--- src/rtl/sd_init_ctrl.sv ---
// SD card identification/initialisation sequencer driving cmd_driver.
// Optional CMD55+ACMD6 4-bit bus switch enabled by SD_INIT_WIDE_BUS_EN.
module sd_init_ctrl #(
    parameter int          ACMD41_RETRIES = 1000,
    parameter logic [31:0] ACMD41_ARG     = 32'h40FF8000,
    parameter int          GAP_CYCLES     = 8
) (
    input  logic          iclk,
    input  logic          irst,
    input  logic          istart,
    output logic          ocmd_start,
    output logic [5:0]    ocmd_index,
    output logic [31:0]   ocmd_arg,
    input  logic [119:0]  icmd_resp,
    input  logic          icmd_done,
    output logic [15:0]   orca,
    output logic          obusy,
    output logic          odone,
    output logic          oerror,
    output logic [2:0]    oerr_code,
    output logic          obus4
);

    typedef enum logic [3:0] {
        S_IDLE,
        S_CMD0,
        S_CMD8,
        S_CMD55,
        S_ACMD41,
        S_CMD2,
        S_CMD3,
        S_CMD7,
        S_CMD55B,
        S_ACMD6,
        S_DONE,
        S_ERROR
    } state_t;

    localparam int RW = $clog2(ACMD41_RETRIES + 1);
    localparam int GW = (GAP_CYCLES > 1) ? $clog2(GAP_CYCLES) : 1;

    localparam logic [2:0] ERR_CMD8  = 3'd1;
    localparam logic [2:0] ERR_TMO   = 3'd2;
    localparam logic [2:0] ERR_INDEX = 3'd3;

    state_t        state;
    state_t        nxt;
    logic [2:0]    nerr;
    logic          wait_gap;
    logic [RW-1:0] retry_cnt;
    logic [RW-1:0] retry_nx;
    logic [GW-1:0] gap_cnt;
    logic          gap_end;
    logic [5:0]    r_idx;
    logic [31:0]   r_arg;
    logic          unused_resp;

    assign r_idx       = icmd_resp[37:32];
    assign r_arg       = icmd_resp[31:0];
    assign unused_resp = ^{icmd_resp[119:38], icmd_resp[15:12]};
    assign retry_nx    = retry_cnt + 1'b1;
    assign gap_end     = (GAP_CYCLES == 0) ||
                         (gap_cnt == GW'(GAP_CYCLES - 1));

    function automatic logic [5:0] idx_of(state_t s);
        logic [5:0] i;
        case (s)
            S_CMD8:            i = 6'd8;
            S_CMD55, S_CMD55B: i = 6'd55;
            S_ACMD41:          i = 6'd41;
            S_CMD2:            i = 6'd2;
            S_CMD3:            i = 6'd3;
            S_CMD7:            i = 6'd7;
            S_ACMD6:           i = 6'd6;
            default:           i = 6'd0;
        endcase
        return i;
    endfunction

    function automatic logic [31:0] arg_of(state_t s, logic [15:0] rca);
        logic [31:0] a;
        case (s)
            S_CMD8:                    a = 32'h0000_01AA;
            S_CMD55, S_CMD55B, S_CMD7: a = {rca, 16'h0000};
            S_ACMD41:                  a = ACMD41_ARG;
            S_ACMD6:                   a = 32'h0000_0002;
            default:                   a = 32'h0000_0000;
        endcase
        return a;
    endfunction

    // Response check and successor for the command whose done is sampled now
    always_comb begin
        nxt  = state;
        nerr = 3'd0;
        case (state)
            S_CMD0: nxt = S_CMD8;
            S_CMD8: begin
                if (r_idx == 6'd8 && r_arg[11:0] == 12'h1AA) begin
                    nxt = S_CMD55;
                end else begin
                    nxt  = S_ERROR;
                    nerr = ERR_CMD8;
                end
            end
            S_CMD55: begin
                if (r_idx == 6'd55) begin
                    nxt = S_ACMD41;
                end else begin
                    nxt  = S_ERROR;
                    nerr = ERR_INDEX;
                end
            end
            S_ACMD41: begin
                if (r_arg[31]) begin
                    nxt = S_CMD2;
                end else if (retry_nx == RW'(ACMD41_RETRIES)) begin
                    nxt  = S_ERROR;
                    nerr = ERR_TMO;
                end else begin
                    nxt = S_CMD55;
                end
            end
            S_CMD2: nxt = S_CMD3;
            S_CMD3: begin
                if (r_idx != 6'd3) begin
                    nxt  = S_ERROR;
                    nerr = ERR_INDEX;
                end else if (r_arg[31:16] == 16'h0000) begin
                    nxt = S_CMD3;
                end else begin
                    nxt = S_CMD7;
                end
            end
            S_CMD7: begin
                if (r_idx == 6'd7) begin
`ifdef SD_INIT_WIDE_BUS_EN
                    nxt = S_CMD55B;
`else
                    nxt = S_DONE;
`endif
                end else begin
                    nxt  = S_ERROR;
                    nerr = ERR_INDEX;
                end
            end
            S_CMD55B: begin
                if (r_idx == 6'd55) begin
                    nxt = S_ACMD6;
                end else begin
                    nxt  = S_ERROR;
                    nerr = ERR_INDEX;
                end
            end
            S_ACMD6: begin
                if (r_idx == 6'd6) begin
                    nxt = S_DONE;
                end else begin
                    nxt  = S_ERROR;
                    nerr = ERR_INDEX;
                end
            end
            default: nxt = state;
        endcase
    end

    always_ff @(posedge iclk) begin
        if (irst) begin
            state      <= S_IDLE;
            wait_gap   <= 1'b0;
            retry_cnt  <= '0;
            gap_cnt    <= '0;
            ocmd_start <= 1'b0;
            ocmd_index <= 6'd0;
            ocmd_arg   <= 32'd0;
            orca       <= 16'd0;
            obusy      <= 1'b0;
            odone      <= 1'b0;
            oerror     <= 1'b0;
            oerr_code  <= 3'd0;
`ifdef SD_INIT_WIDE_BUS_EN
            obus4      <= 1'b0;
`endif
        end else begin
            case (state)
                S_IDLE, S_DONE, S_ERROR: begin
                    if (istart) begin
                        state      <= S_CMD0;
                        wait_gap   <= 1'b0;
                        retry_cnt  <= '0;
                        gap_cnt    <= '0;
                        ocmd_start <= 1'b1;
                        ocmd_index <= 6'd0;
                        ocmd_arg   <= 32'd0;
                        orca       <= 16'd0;
                        obusy      <= 1'b1;
                        odone      <= 1'b0;
                        oerror     <= 1'b0;
                        oerr_code  <= 3'd0;
`ifdef SD_INIT_WIDE_BUS_EN
                        obus4      <= 1'b0;
`endif
                    end
                end
                default: begin
                    if (wait_gap) begin
                        if (gap_end) begin
                            wait_gap   <= 1'b0;
                            gap_cnt    <= '0;
                            ocmd_start <= 1'b1;
                            ocmd_index <= idx_of(state);
                            ocmd_arg   <= arg_of(state, orca);
                        end else begin
                            gap_cnt <= gap_cnt + 1'b1;
                        end
                    end else if (ocmd_start && icmd_done) begin
                        ocmd_start <= 1'b0;
                        state      <= nxt;
                        if (state == S_ACMD41 && !r_arg[31]) begin
                            retry_cnt <= retry_nx;
                        end
                        if (state == S_CMD3 && r_idx == 6'd3) begin
                            orca <= r_arg[31:16];
                        end
                        if (nxt == S_DONE) begin
                            obusy <= 1'b0;
                            odone <= 1'b1;
`ifdef SD_INIT_WIDE_BUS_EN
                            obus4 <= 1'b1;
`endif
                        end else if (nxt == S_ERROR) begin
                            obusy     <= 1'b0;
                            oerror    <= 1'b1;
                            oerr_code <= nerr;
                        end else begin
                            wait_gap <= 1'b1;
                        end
                    end
                end
            endcase
        end
    end

`ifndef SD_INIT_WIDE_BUS_EN
    assign obus4 = 1'b0;
`endif

endmodule

--- config.mk ---
export PLATFORM = asap7
export DESIGN_NAME = sd_init_ctrl
export DESIGN_NICKNAME = d
export VERILOG_FILES = /design/src/rtl/sd_init_ctrl.sv
export SDC_FILE = /design/constraint.sdc
export NUM_CORES = 1
export LEC_CHECK = 0
export ABC_AREA = 1
export BUFFER_PORTS_ARGS = -buffer_cell BUFx4_ASAP7_75t_R
export CORE_AREA = 1 1 14 14.2
export CORNER = TC
export CTS_CLUSTER_DIAMETER = 25
export DETAILED_ROUTE_END_ITERATION = 10
export DIE_AREA = 0 0 15 15.2
export GPL_TIMING_DRIVEN = 0
export PLACE_DENSITY_LB_ADDON = 0.05
export SLEW_MARGIN = 20
export SYNTH_ARGS = -nofsm -noshare
export SYNTH_HDL_FRONTEND = slang
export SYNTH_SLANG_ARGS = --single-unit
--- constraint.sdc ---
# times in ps, capacitances in fF
create_clock -name iclk -period 370 [get_ports iclk]
set_input_delay 55.5 -clock iclk [delete_from_list [all_inputs] [get_ports iclk]]
set_output_delay 55.5 -clock iclk [all_outputs]
set_load 2 [all_outputs]
After elaboration in Yosys (flattened, before gate mapping)
Memories as Yosys holds them, arrays and structs flattened. A register that Yosys moved wholly into a read port is not among the register bits.
Index checks and enable logic that the tools add are counted.

storage, ports and cells
  register bits = 79
  memories = 1
  output and inout bits = 62
  ROM bits = 96
  input port bits = 124
  word-level logic and storage cells = 147

memory list
  name              words  width  rd ports  clocked after Yosys merged registers in  wr ports  RTL line  source
  (name not given)  16     6      1         1                                        0         67        case (s)

cells by class
  eq/ne operators = 26
  multiplexer cells = 78
  reduce and logical (&&, ||, !) cells = 28
  $add $sub $neg = 2

operators by type and width
  operator                                        number
  two-way mux 32 bit                              4
  case mux 32 bit (4 select lines)                1
  two-way mux 16 bit                              5
  two-way mux 10 bit                              5
  two-way mux 4 bit                               11
  case mux 4 bit (9 select lines)                 1
  two-way mux 1 bit                               30
  two-way mux 3 bit                               9
  == test 4 bit, second input constant            6
  two-way mux 6 bit                               4
  == test 4 x 3 -> 1 bit, second input constant   4
  zero test 16 bit                                1
  AND reduction 4 bit                             4
  two-way mux 2 bit                               7
  nonzero test 2 bit                              7
  == test 12 x 9 -> 1 bit, second input constant  1
  == test 6 x 3 -> 1 bit, second input constant   2
  case mux 2 bit (6 select lines)                 1
  adder 10 x 1 -> 10 bit, second input constant   1
  == test 10 bit, second input constant           1
  AND reduction 3 bit                             3
  == test 4 x 2 -> 1 bit, second input constant   2
  == test 6 x 2 -> 1 bit, second input constant   1
  == test 6 x 4 -> 1 bit, second input constant   1
  other kinds (16)                                22

Longest topological paths before layout
Gate-level depths: netlist of the first run.

  word-level depth = 11
  mapped depth = 14
  gate-level depth less buffers = 13

Worst setup path before layout of the first run
Ideal clock, no wire load.

  kind = reg2reg
  from = reg state[2]
  to = reg orca[0]
  path slack = 22.4 ps
  path buffers = 1
  setup time = 20.1 ps
  cell stages (with the launch flop) = 13
  clock period less this slack = 347.6 ps
  data arrival time = 327.5 ps
  data required time = 349.9 ps
  path through = DFFHQNx1 -> AND2x2 -> AND2x4 -> NOR2x2 -> NAND2x2 -> INVx4 -> NOR2x2 -> INVx2 -> AND2x4 -> NOR2x2 -> BUFx4f -> NAND2x1 -> OA211x2

on the way
  longest elaborated chain between the ends = 4
  elaborated cells on any way between the ends = 12
  classes of those cells = eq/ne: 5; mux: 1; reduce/logical: 6

ends and longest elaborated chain
  element                                                          RTL line  source
  from (decl)                                                      46        state_t state;
  from (signal assigned)                                           218       state <= nxt;
  == test 4 bit (tied with other cells)                            185       case (state)
  OR reduction 3 bit or logical AND 1 bit (tied branches)          185, 222
  != test 2 x 1 -> 1 bit (no source line) (tied with other cells)  -
  AND reduction 4 bit (no source line)                             -
  to (signal assigned)                                             223       orca <= r_arg[31:16];
  to (decl)                                                        16        output logic [15:0] orca,

Parallel ways exist; a longest one is shown, timed or not.
A chain may end at the register's enable or synchronous reset.

Final worst setup path of the first run
  from = reg state[3]
  to = reg ocmd_arg[31]

on the way
  longest elaborated chain between the ends = 6
  elaborated cells on any way between the ends = 19
  classes of those cells = eq/ne: 9; mux: 4; reduce/logical: 6

ends and longest elaborated chain
  element                                         RTL line  source
  == test 4 x 2 -> 1 bit (tied with other cells)  82        case (s)
  OR reduction 3 bit                              82
  case mux 32 bit (4 select lines)                82
  two-way mux 32 bit                              207       if (gap_end) begin
  two-way mux 32 bit                              206       if (wait_gap) begin
  two-way mux 32 bit                              185
  to (signal assigned)                            212       ocmd_arg <= arg_of(state, orca);
  to (decl)                                       13        output logic [31:0] ocmd_arg,

Parallel ways exist; a longest one is shown, timed or not. The select of a mux whose other input is x is not followed.

==> results.md, run 1 <==
* Status: completed
* I/O Pins at 186
* Worst hold path type: input port to register
* Share of flip-flops with an asynchronous set or reset at 0
* Cell family with the largest share of critical-path delay: simple AND/OR/NAND/NOR gates
* Final Hold Fails at 0
* All-Layer GR Usage at 0.0692
* Crit path required time at 422 ps
* Synth Cell Area at 58.2 µm²
* Transition time of the tightest slew-check pin at 62.1 ps
* Setup slack, reg-to-reg at 14 ps
* Post-Layout Inst Area at 73.7 µm²
* Port bufs at 86
* CTS buffer count at 9
* Clock tree buffer depth at 2
* Power, Total at 0.619 mW
* Worst hold slack at 22.4 ps
* Largest net degree at the start of global routing at 17
* Tmin final at 356 ps
* Fillers at 926
* Residual DRC at 0
* Floorplan die width at 15 µm
* Fin. max-slew vios at 0
* Buf/Inv on CP at 2
* Core Area at 168 µm²
* Crit path cell chain: INVx3 -> NAND2x2 -> NOR2x1 -> NOR2x2 -> AND2x2 -> NAND2x1 -> AND2x2 -> INVx1 -> AND3x1 -> AO32x1
* Cell Pwr Density at 8400 mW/mm²
* Max Clk Rate at 2.81 GHz
* First-pass GRT wire length at 1990 µm
* Yosys warns at 1
* Worst EP arrival at 408 ps
* Share of post-route cells with drive strength above 1 at 0.365
* Setup Skew at 4.60 ps
* CP Depth at 10
* Placed cells at 689
* Post-synth cell types at 33
* Die height at 15.2 µm
* Row count at 48
* Worst-path clk slew at 25 ps
* Post-Syn Area per Cell at 0.117 µm²
* Ys flop type: DFFHQNx1
* Finish-stage setup viols at 0
* Antenna-violating nets left at 0
* TritonCTS clock tree: built
* Total Wirelength at 1250 µm
* Worst Setup EP: ocmd_arg[31]
* Yosys reg bits at 71
* N_diodes at 0
* Clock sink count at 71
* Worst setup EP type: register
* CP max stage cell: DFFHQNx1
* Nets at 741
* RR Endpoint: ocmd_arg[31]
* Vias in the first global route at 4021
* Clock latency at the later pin of the worst-skew pair at 64 ps
* Routed length per placed instance at 1.74 µm
* Startpoint types: register
* RSZ-0062 raised after global routing: false
* Vias per cell at 5.99
* Total gr overflow at 0
* Max cap viols at 0
* Non-Filler Instances at 718
* CP Class: register to register
* Pleak at 72.2 nW
* FF-to-FF Start: state[3]
* Tcrit/Tclk final at 0.961
* Max VDD drop at 2.92 mV
* Root Buffer: BUFx4
* Initial Utilization at 0.347
* Dpl ws at -10.8 ps
* Reg2Reg Depth at 10
* Register area share after synthesis at 0.356
* CP peak stage delay at 67 ps
* CP startpoint: state[3]
* CTS Hold Bufs at 0
* Drt pass-1 iters at 3
* RePlAce Congestion at 0.565
* Rel. slew slack at 0.806
* Maximum fanout along the worst path at 8
* # H-tree levels at 3
* Cell count after synthesis at 496
* Syn-to-layout area delta at 26.5%
* Final WS setup at 14.4 ps
* Drt initial violations at 85
* Detailed-route via count at 4300
* Most frequent cell on the critical path: AND2x2
* Dpl cell area at 70.3 µm²
* Area of the die at 228 µm²
* Final HPWL from detailed placement at 1020 µm
-- placed cells by master (no fill, tap or decap), types with 6 or more instances in the layout --
cell type  netlist  routed
AND2x2          20      20
AND3x1          19      19
AO21x1          28      28
AO32x1          15      15
AOI21x1         11      11
BUFx2           25      23
BUFx3            0      11
BUFx4            0      95
BUFx6f           3       8
DFFHQNx1        71      70
INVx1           96      96
INVx3            4       6
NAND2x1         55      55
NAND2x2          8       8
NAND3x1          8       8
NOR2x1          48      48
NOR2x2           6       6
NOR3x1           6       6
OA211x2         21      21
OA21x2          11      11
OAI21x1         16      16
TIELOx1          1      12
-- worst min path at each step --
stage,from,end,depth (start not counted)
after floorplan,orca[15],orca[15],1
after global placement,orca[15],orca[15],1
after detailed placement,orca[15],orca[15],1
after CTS,irst,oerr_code[0],2
after global routing,irst,oerr_code[0],2
final,irst,oerr_code[0],2
-- worst register-to-register path: cells and delay by family, from the launching register on --
kind | cells | stage delay [ps]
flops | 1 | 67
compound gates | 1 | 33
simple gates | 7 | 201
buf+inv | 2 | 44
-- area by class of cell --
class / count / area, µm² / area share
repair buffers: 100 / 10.2 / 0.139
inverters: 104 / 4.75 / 0.0645
well taps: 96 / 2.80 / 0.0380
plain buffers: 28 / 2.35 / 0.0319
tie cells: 12 / 0.525 / 0.00713
multi-input cells: 291 / 30.4 / 0.412
flip-flops and latches: 71 / 20.7 / 0.281
clock inverters: 5 / 0.452 / 0.00614
clock buffers: 11 / 1.47 / 0.0200
-- routing by layer --
layer	vias to the layer above	global-route usage	routed length, µm
M1	1797	-	-
M7	-	0	0
M4	44	0.0211	93
M6	0	0	0
M5	0	0.0290	46
M3	209	0.122	540
M2	2250	0.168	569
-- stage by stage --
step            util  setup TNS, ps
3_3_place_gp   0.418           -118
4_1_cts        0.431              0
6_report       0.439              0
5_1_grt        0.439              0
3_5_place_dp   0.418          -98.7
2_1_floorplan      -              0
-- repair_timing --
action | in CTS | in global routing
gates resized for setup | 1 | 3
setup endpoints to repair | 12 | 28
pin swaps | 0 | 6
setup buffers | 3 | 11
-- flip-flops by register name, indices dropped and copies added, names as in the netlist, named ones only --
signal and flops:
orca 16, retry_cnt 10, ocmd_start 1, oerr_code 2
obusy 1, ocmd_arg 19, odone 1, oerror 1
wait_gap 1, state 4, ocmd_index 6, gap_cnt 3
-- cells by family (layout without fill, tap and decap cells) --
kind of cell,after synthesis,after routing,share of synthesized area
AND/OR/NAND/NOR,179,179,0.304
buffers and inverters,133,248,0.122
AO/OA/AOI/OAI,109,109,0.210
flip-flops,71,71,0.356
XOR/XNOR,2,2,0.00551
adder cells (fa/ha/maj),1,1,0.00225
other,1,12,0.000751
-- cells in the mapped netlist, types with 3 or more instances --
cell       n  area, µm²
OAI21x1   16       1.87
DFFHQNx1  71       20.7
NOR2x1    48       4.20
INVx3      4      0.292
NOR3x1     6      0.962
AND3x1    19       1.66
OR3x1      3      0.262
OA211x2   21       2.45
BUFx6f     3      0.437
AOI221x1   3      0.612
NAND2x1   55       4.81
BUFx2     25       1.82
AO21x1    28       2.45
AOI211x1   3      0.525
NAND3x1    8       1.28
AND2x4     3      0.437
NAND2x2    8       1.17
INVx1     96       4.20
AO32x1    15       1.75
OA21x2    11       1.12
AND2x2    20       1.75
NOR2x2     6      0.875
INVx2      3      0.175
AOI21x1   11       1.28
-- report_power, final --
part | switching, mW | internal [mW] | total (mW)
registers | 0.00918 | 0.253 | 0.262
clock network | 0.0903 | 0.0827 | 0.173
logic | 0.0962 | 0.0871 | 0.183
(Power assumes the default switching activity.)
==> run 2: changes to the inputs <==
==> constraint.sdc (replaced) <==
# times in ps, capacitances in fF
create_clock -name iclk -period 340 [get_ports iclk]
set_input_delay 51 -clock iclk [delete_from_list [all_inputs] [get_ports iclk]]
set_output_delay 51 -clock iclk [all_outputs]
set_load 2 [all_outputs]
==> run 2 against run 1 <==
  * The run now ends with setup timing unresolved
  * Die area stayed put
  * Routed wire length is 2.9% higher
  * Clock power is 8% higher
  * First-iteration DRC count is 29% lower
  * Sequential cell count stayed put
  * Power is 9.7% higher
  * Final cell count is 2.1% higher
  * Non-clock buffer count is 15 higher
  * Hold slack worse by 4.0 ps
  * Global-route usage is 0.16 points higher
  * Utilization is 1.1 points higher
  * Clock-buffer cell count is 2 higher
==> results.md, run 2 (synthesized netlist as in run 1, its figures left out) <==
* Worst hold path type: input port to register
* Status: complete, but fails checks
* First-pass GRT wire length at 2050 µm (+2.7%)
* Setup TNS at -0.504 ps (-0.504 ps)
* I/O Pins at 186 (unchanged)
* Drt pass-1 iters at 4 (+1)
* Hold depth at 2 (unchanged)
* Hold worst-path end: oerr_code[0]
* Most frequent cells in the layout: INVx1, BUFx4, DFFHQNx1
* Initial Utilization at 0.347 (unchanged)
* Startpoint types: register
* Finish-stage setup viols at 1 (+1)
* Clock latency at the later pin of the worst-skew pair at 64 ps (about the same)
* Worst setup EP type: register
* N_diodes at 0 (unchanged)
* Area of the die at 228 µm² (unchanged)
* Routed length per placed instance at 1.75 µm (+0.77%)
* Maximum fanout along the worst path at 4 (-4)
* Worst-path clk slew at 23 ps (-2 ps)
* Residual DRC at 0 (unchanged)
* Cell family with the largest share of critical-path delay: simple AND/OR/NAND/NOR gates
* Largest register FFs at 19 (unchanged)
* Pleak at 75.7 nW (+4.8%)
* Final HPWL from detailed placement at 1030 µm (+0.92%)
* Setup Skew at 4.07 ps (-0.529 ps)
* Buf/Inv on CP at 3 (+1)
* Fillers at 917 (-0.97%)
* Clock tree buffer depth at 2 (unchanged)
* Setup slack, reg-to-reg at -0.5 ps (-15 ps)
* Total Wirelength at 1290 µm (+2.9%)
* Dpl cell area at 70.5 µm² (+0.23%)
* Row count at 48 (unchanged)
* Reg2Reg Depth at 13 (+3)
* WL M4 at 92 µm (-1.1%)
* Crit path required time at 391 ps (-31 ps)
* Final WS setup at -0.504 ps (-14.9 ps)
* Max Clk Rate at 2.94 GHz (+4.4%)
* Placed cells at 689 (unchanged)
* Most frequent cell on the critical path: NAND2x1
* Largest register by flop count: ocmd_arg
* Floorplan die width at 15 µm (unchanged)
* Rel. slew slack at 0.810 (+0.00378)
* RePlAce Congestion at 0.582 (+3.1%)
* CP max stage cell: DFFHQNx2
* TritonCTS clock tree: built
* Vias per cell at 5.90 (-1.5%)
* Largest regs: ocmd_arg x19, orca x16, retry_cnt x10
* Max cap viols at 0 (unchanged)
* Fin. max-slew vios at 0 (unchanged)
* Transition time of the tightest slew-check pin at 60.9 ps (-1.21 ps)
* M3 WL at 571 µm (+5.7%)
* Tmin final at 341 ps (-15.1 ps)
* Share of post-route cells with drive strength above 1 at 0.392 (+0.0275)
* Post-Layout Inst Area at 75.6 µm² (+2.6%)
* FF-to-FF Start: state[2]
* Final Hold Fails at 0 (unchanged)
* Vias in the first global route at 4143 (+3.0%)
* CP peak stage delay at 78 ps (+12 ps)
* Die height at 15.2 µm (unchanged)
* Drt initial violations at 60 (-29%)
* Wire length on M2 at 581 µm (+2.1%)
* Antenna-violating nets left at 0 (unchanged)
* CTS buffer count at 9 (unchanged)
* Clock sink count at 71 (unchanged)
* Dpl ws at -32.3 ps (-21.5 ps)
* Worst EP arrival at 392 ps (-16 ps)
* # H-tree levels at 3 (unchanged)
* Crit path cell chain: AND2x4 -> INVx1 -> NOR2x1 -> INVx2 -> NAND2x1 -> NOR2x1 -> NAND2x1 -> NAND2x1 -> AOI21x1 -> INVx2 -> AND3x2 -> NAND2x2 -> NAND2x2
* Max VDD drop at 2.35 mV (-20%)
* Violated checks: setup timing
* RSZ-0062 raised after global routing: true
* Core Area at 168 µm² (unchanged)
* Total gr overflow at 0 (unchanged)
* Non-Filler Instances at 733 (+2.1%)
* Largest net degree at the start of global routing at 13 (-4)
* Detailed-route via count at 4323 (+0.53%)
* Port bufs at 86 (unchanged)
* Root Buffer: BUFx4
* Tcrit/Tclk final at 1.00 (+0.0405)
* HP Start: irst
* CP Class: register to register
* Nets at 756 (+2.0%)
* Syn-to-layout area delta at 29.8%
* All-Layer GR Usage at 0.0707 (+0.00156)
* Cell Pwr Density at 8980 mW/mm² (+6.9%)
run 2: changes by cell type in the layout (fill, tap and decap cells not counted), moves of 2 or more:
| cell | change |
|---|---|
| INVx5 | -2 |
| NAND2x1 | -3 |
| AND2x4 | +3 |
| AND3x1 | -2 |
| BUFx3 | +14 |
| NAND2x2 | +3 |
| AND2x2 | -3 |
| BUFx10 | +3 |
| AND3x2 | +2 |
run 2: per-stage QoR:
stage | util | hold WS (ps) | total power [mW]
final | 0.450 | 18.5 | 0.679
after global routing | 0.450 | 16.5 | 0.702
after CTS | 0.440 | 16.2 | 0.678
after detailed placement | 0.419 | 60.0 | 0.489
after global placement | 0.419 | 59.5 | 0.489
after floorplan | - | 56.3 | 0.433
run 2: routing by layer:
layer	track usage	share of wire	vias up
M4	0.0273	0.072	49
M3	0.129	0.44	195
M6	0	0	0
M1	-	-	1826
M2	0.167	0.45	2253
M7	0	0	-
M5	0.0236	0.032	0
run 2: how the worst max path moves through the flow:
stage / startpoint / end / slack (ps) / depth (start not counted)
2_1_floorplan: retry_cnt[0] / register / -1 / 13
3_3_place_gp: state[3] / register / -32 / 13
3_5_place_dp: state[3] / register / -32 / 13
4_1_cts: state[3] / oerr_code[1] / -1 / 12
5_1_grt: state[3] / register / -12 / 13
6_report: state[2] / register / -0.5 / 13
run 2: repair_timing:
action | CTS | global route
endpoints found under the setup margin | 44 | 44
endpoints found under the hold margin | 0 | 0
hold buffers | 0 | 0
pin swaps | 6 | 11
setup buffers | 14 | 13
gates cloned | 1 | 0
resized for setup | 8 | 8
run 2: cell type report:
cell class              instances  area (µm²)  area share
clock buffers                  13        1.65      0.0218
inverters                     104        4.78      0.0633
clock inverters                 3       0.248     0.00328
well taps                      96        2.80      0.0370
plain buffers                  29        2.55      0.0338
flip-flops and latches         71        20.7       0.274
repair buffers                114        11.4       0.150
tie cells                      12       0.525     0.00695
multi-input cells             291        30.9       0.409
run 2: report_power, final:
part	switching, mW	internal (mW)	total [mW]
Combinational	0.107	0.0998	0.207
Clock	0.0919	0.0938	0.186
Sequential	0.0102	0.276	0.286
run 2: worst reg2reg max path: cells and delay by family (launching register included):
| family | cells | stage delay (ps) |
|---|---|---|
| simple gates | 9 | 182 |
| flops | 1 | 78 |
| buf+inv | 3 | 51 |
| compound gates | 1 | 18 |
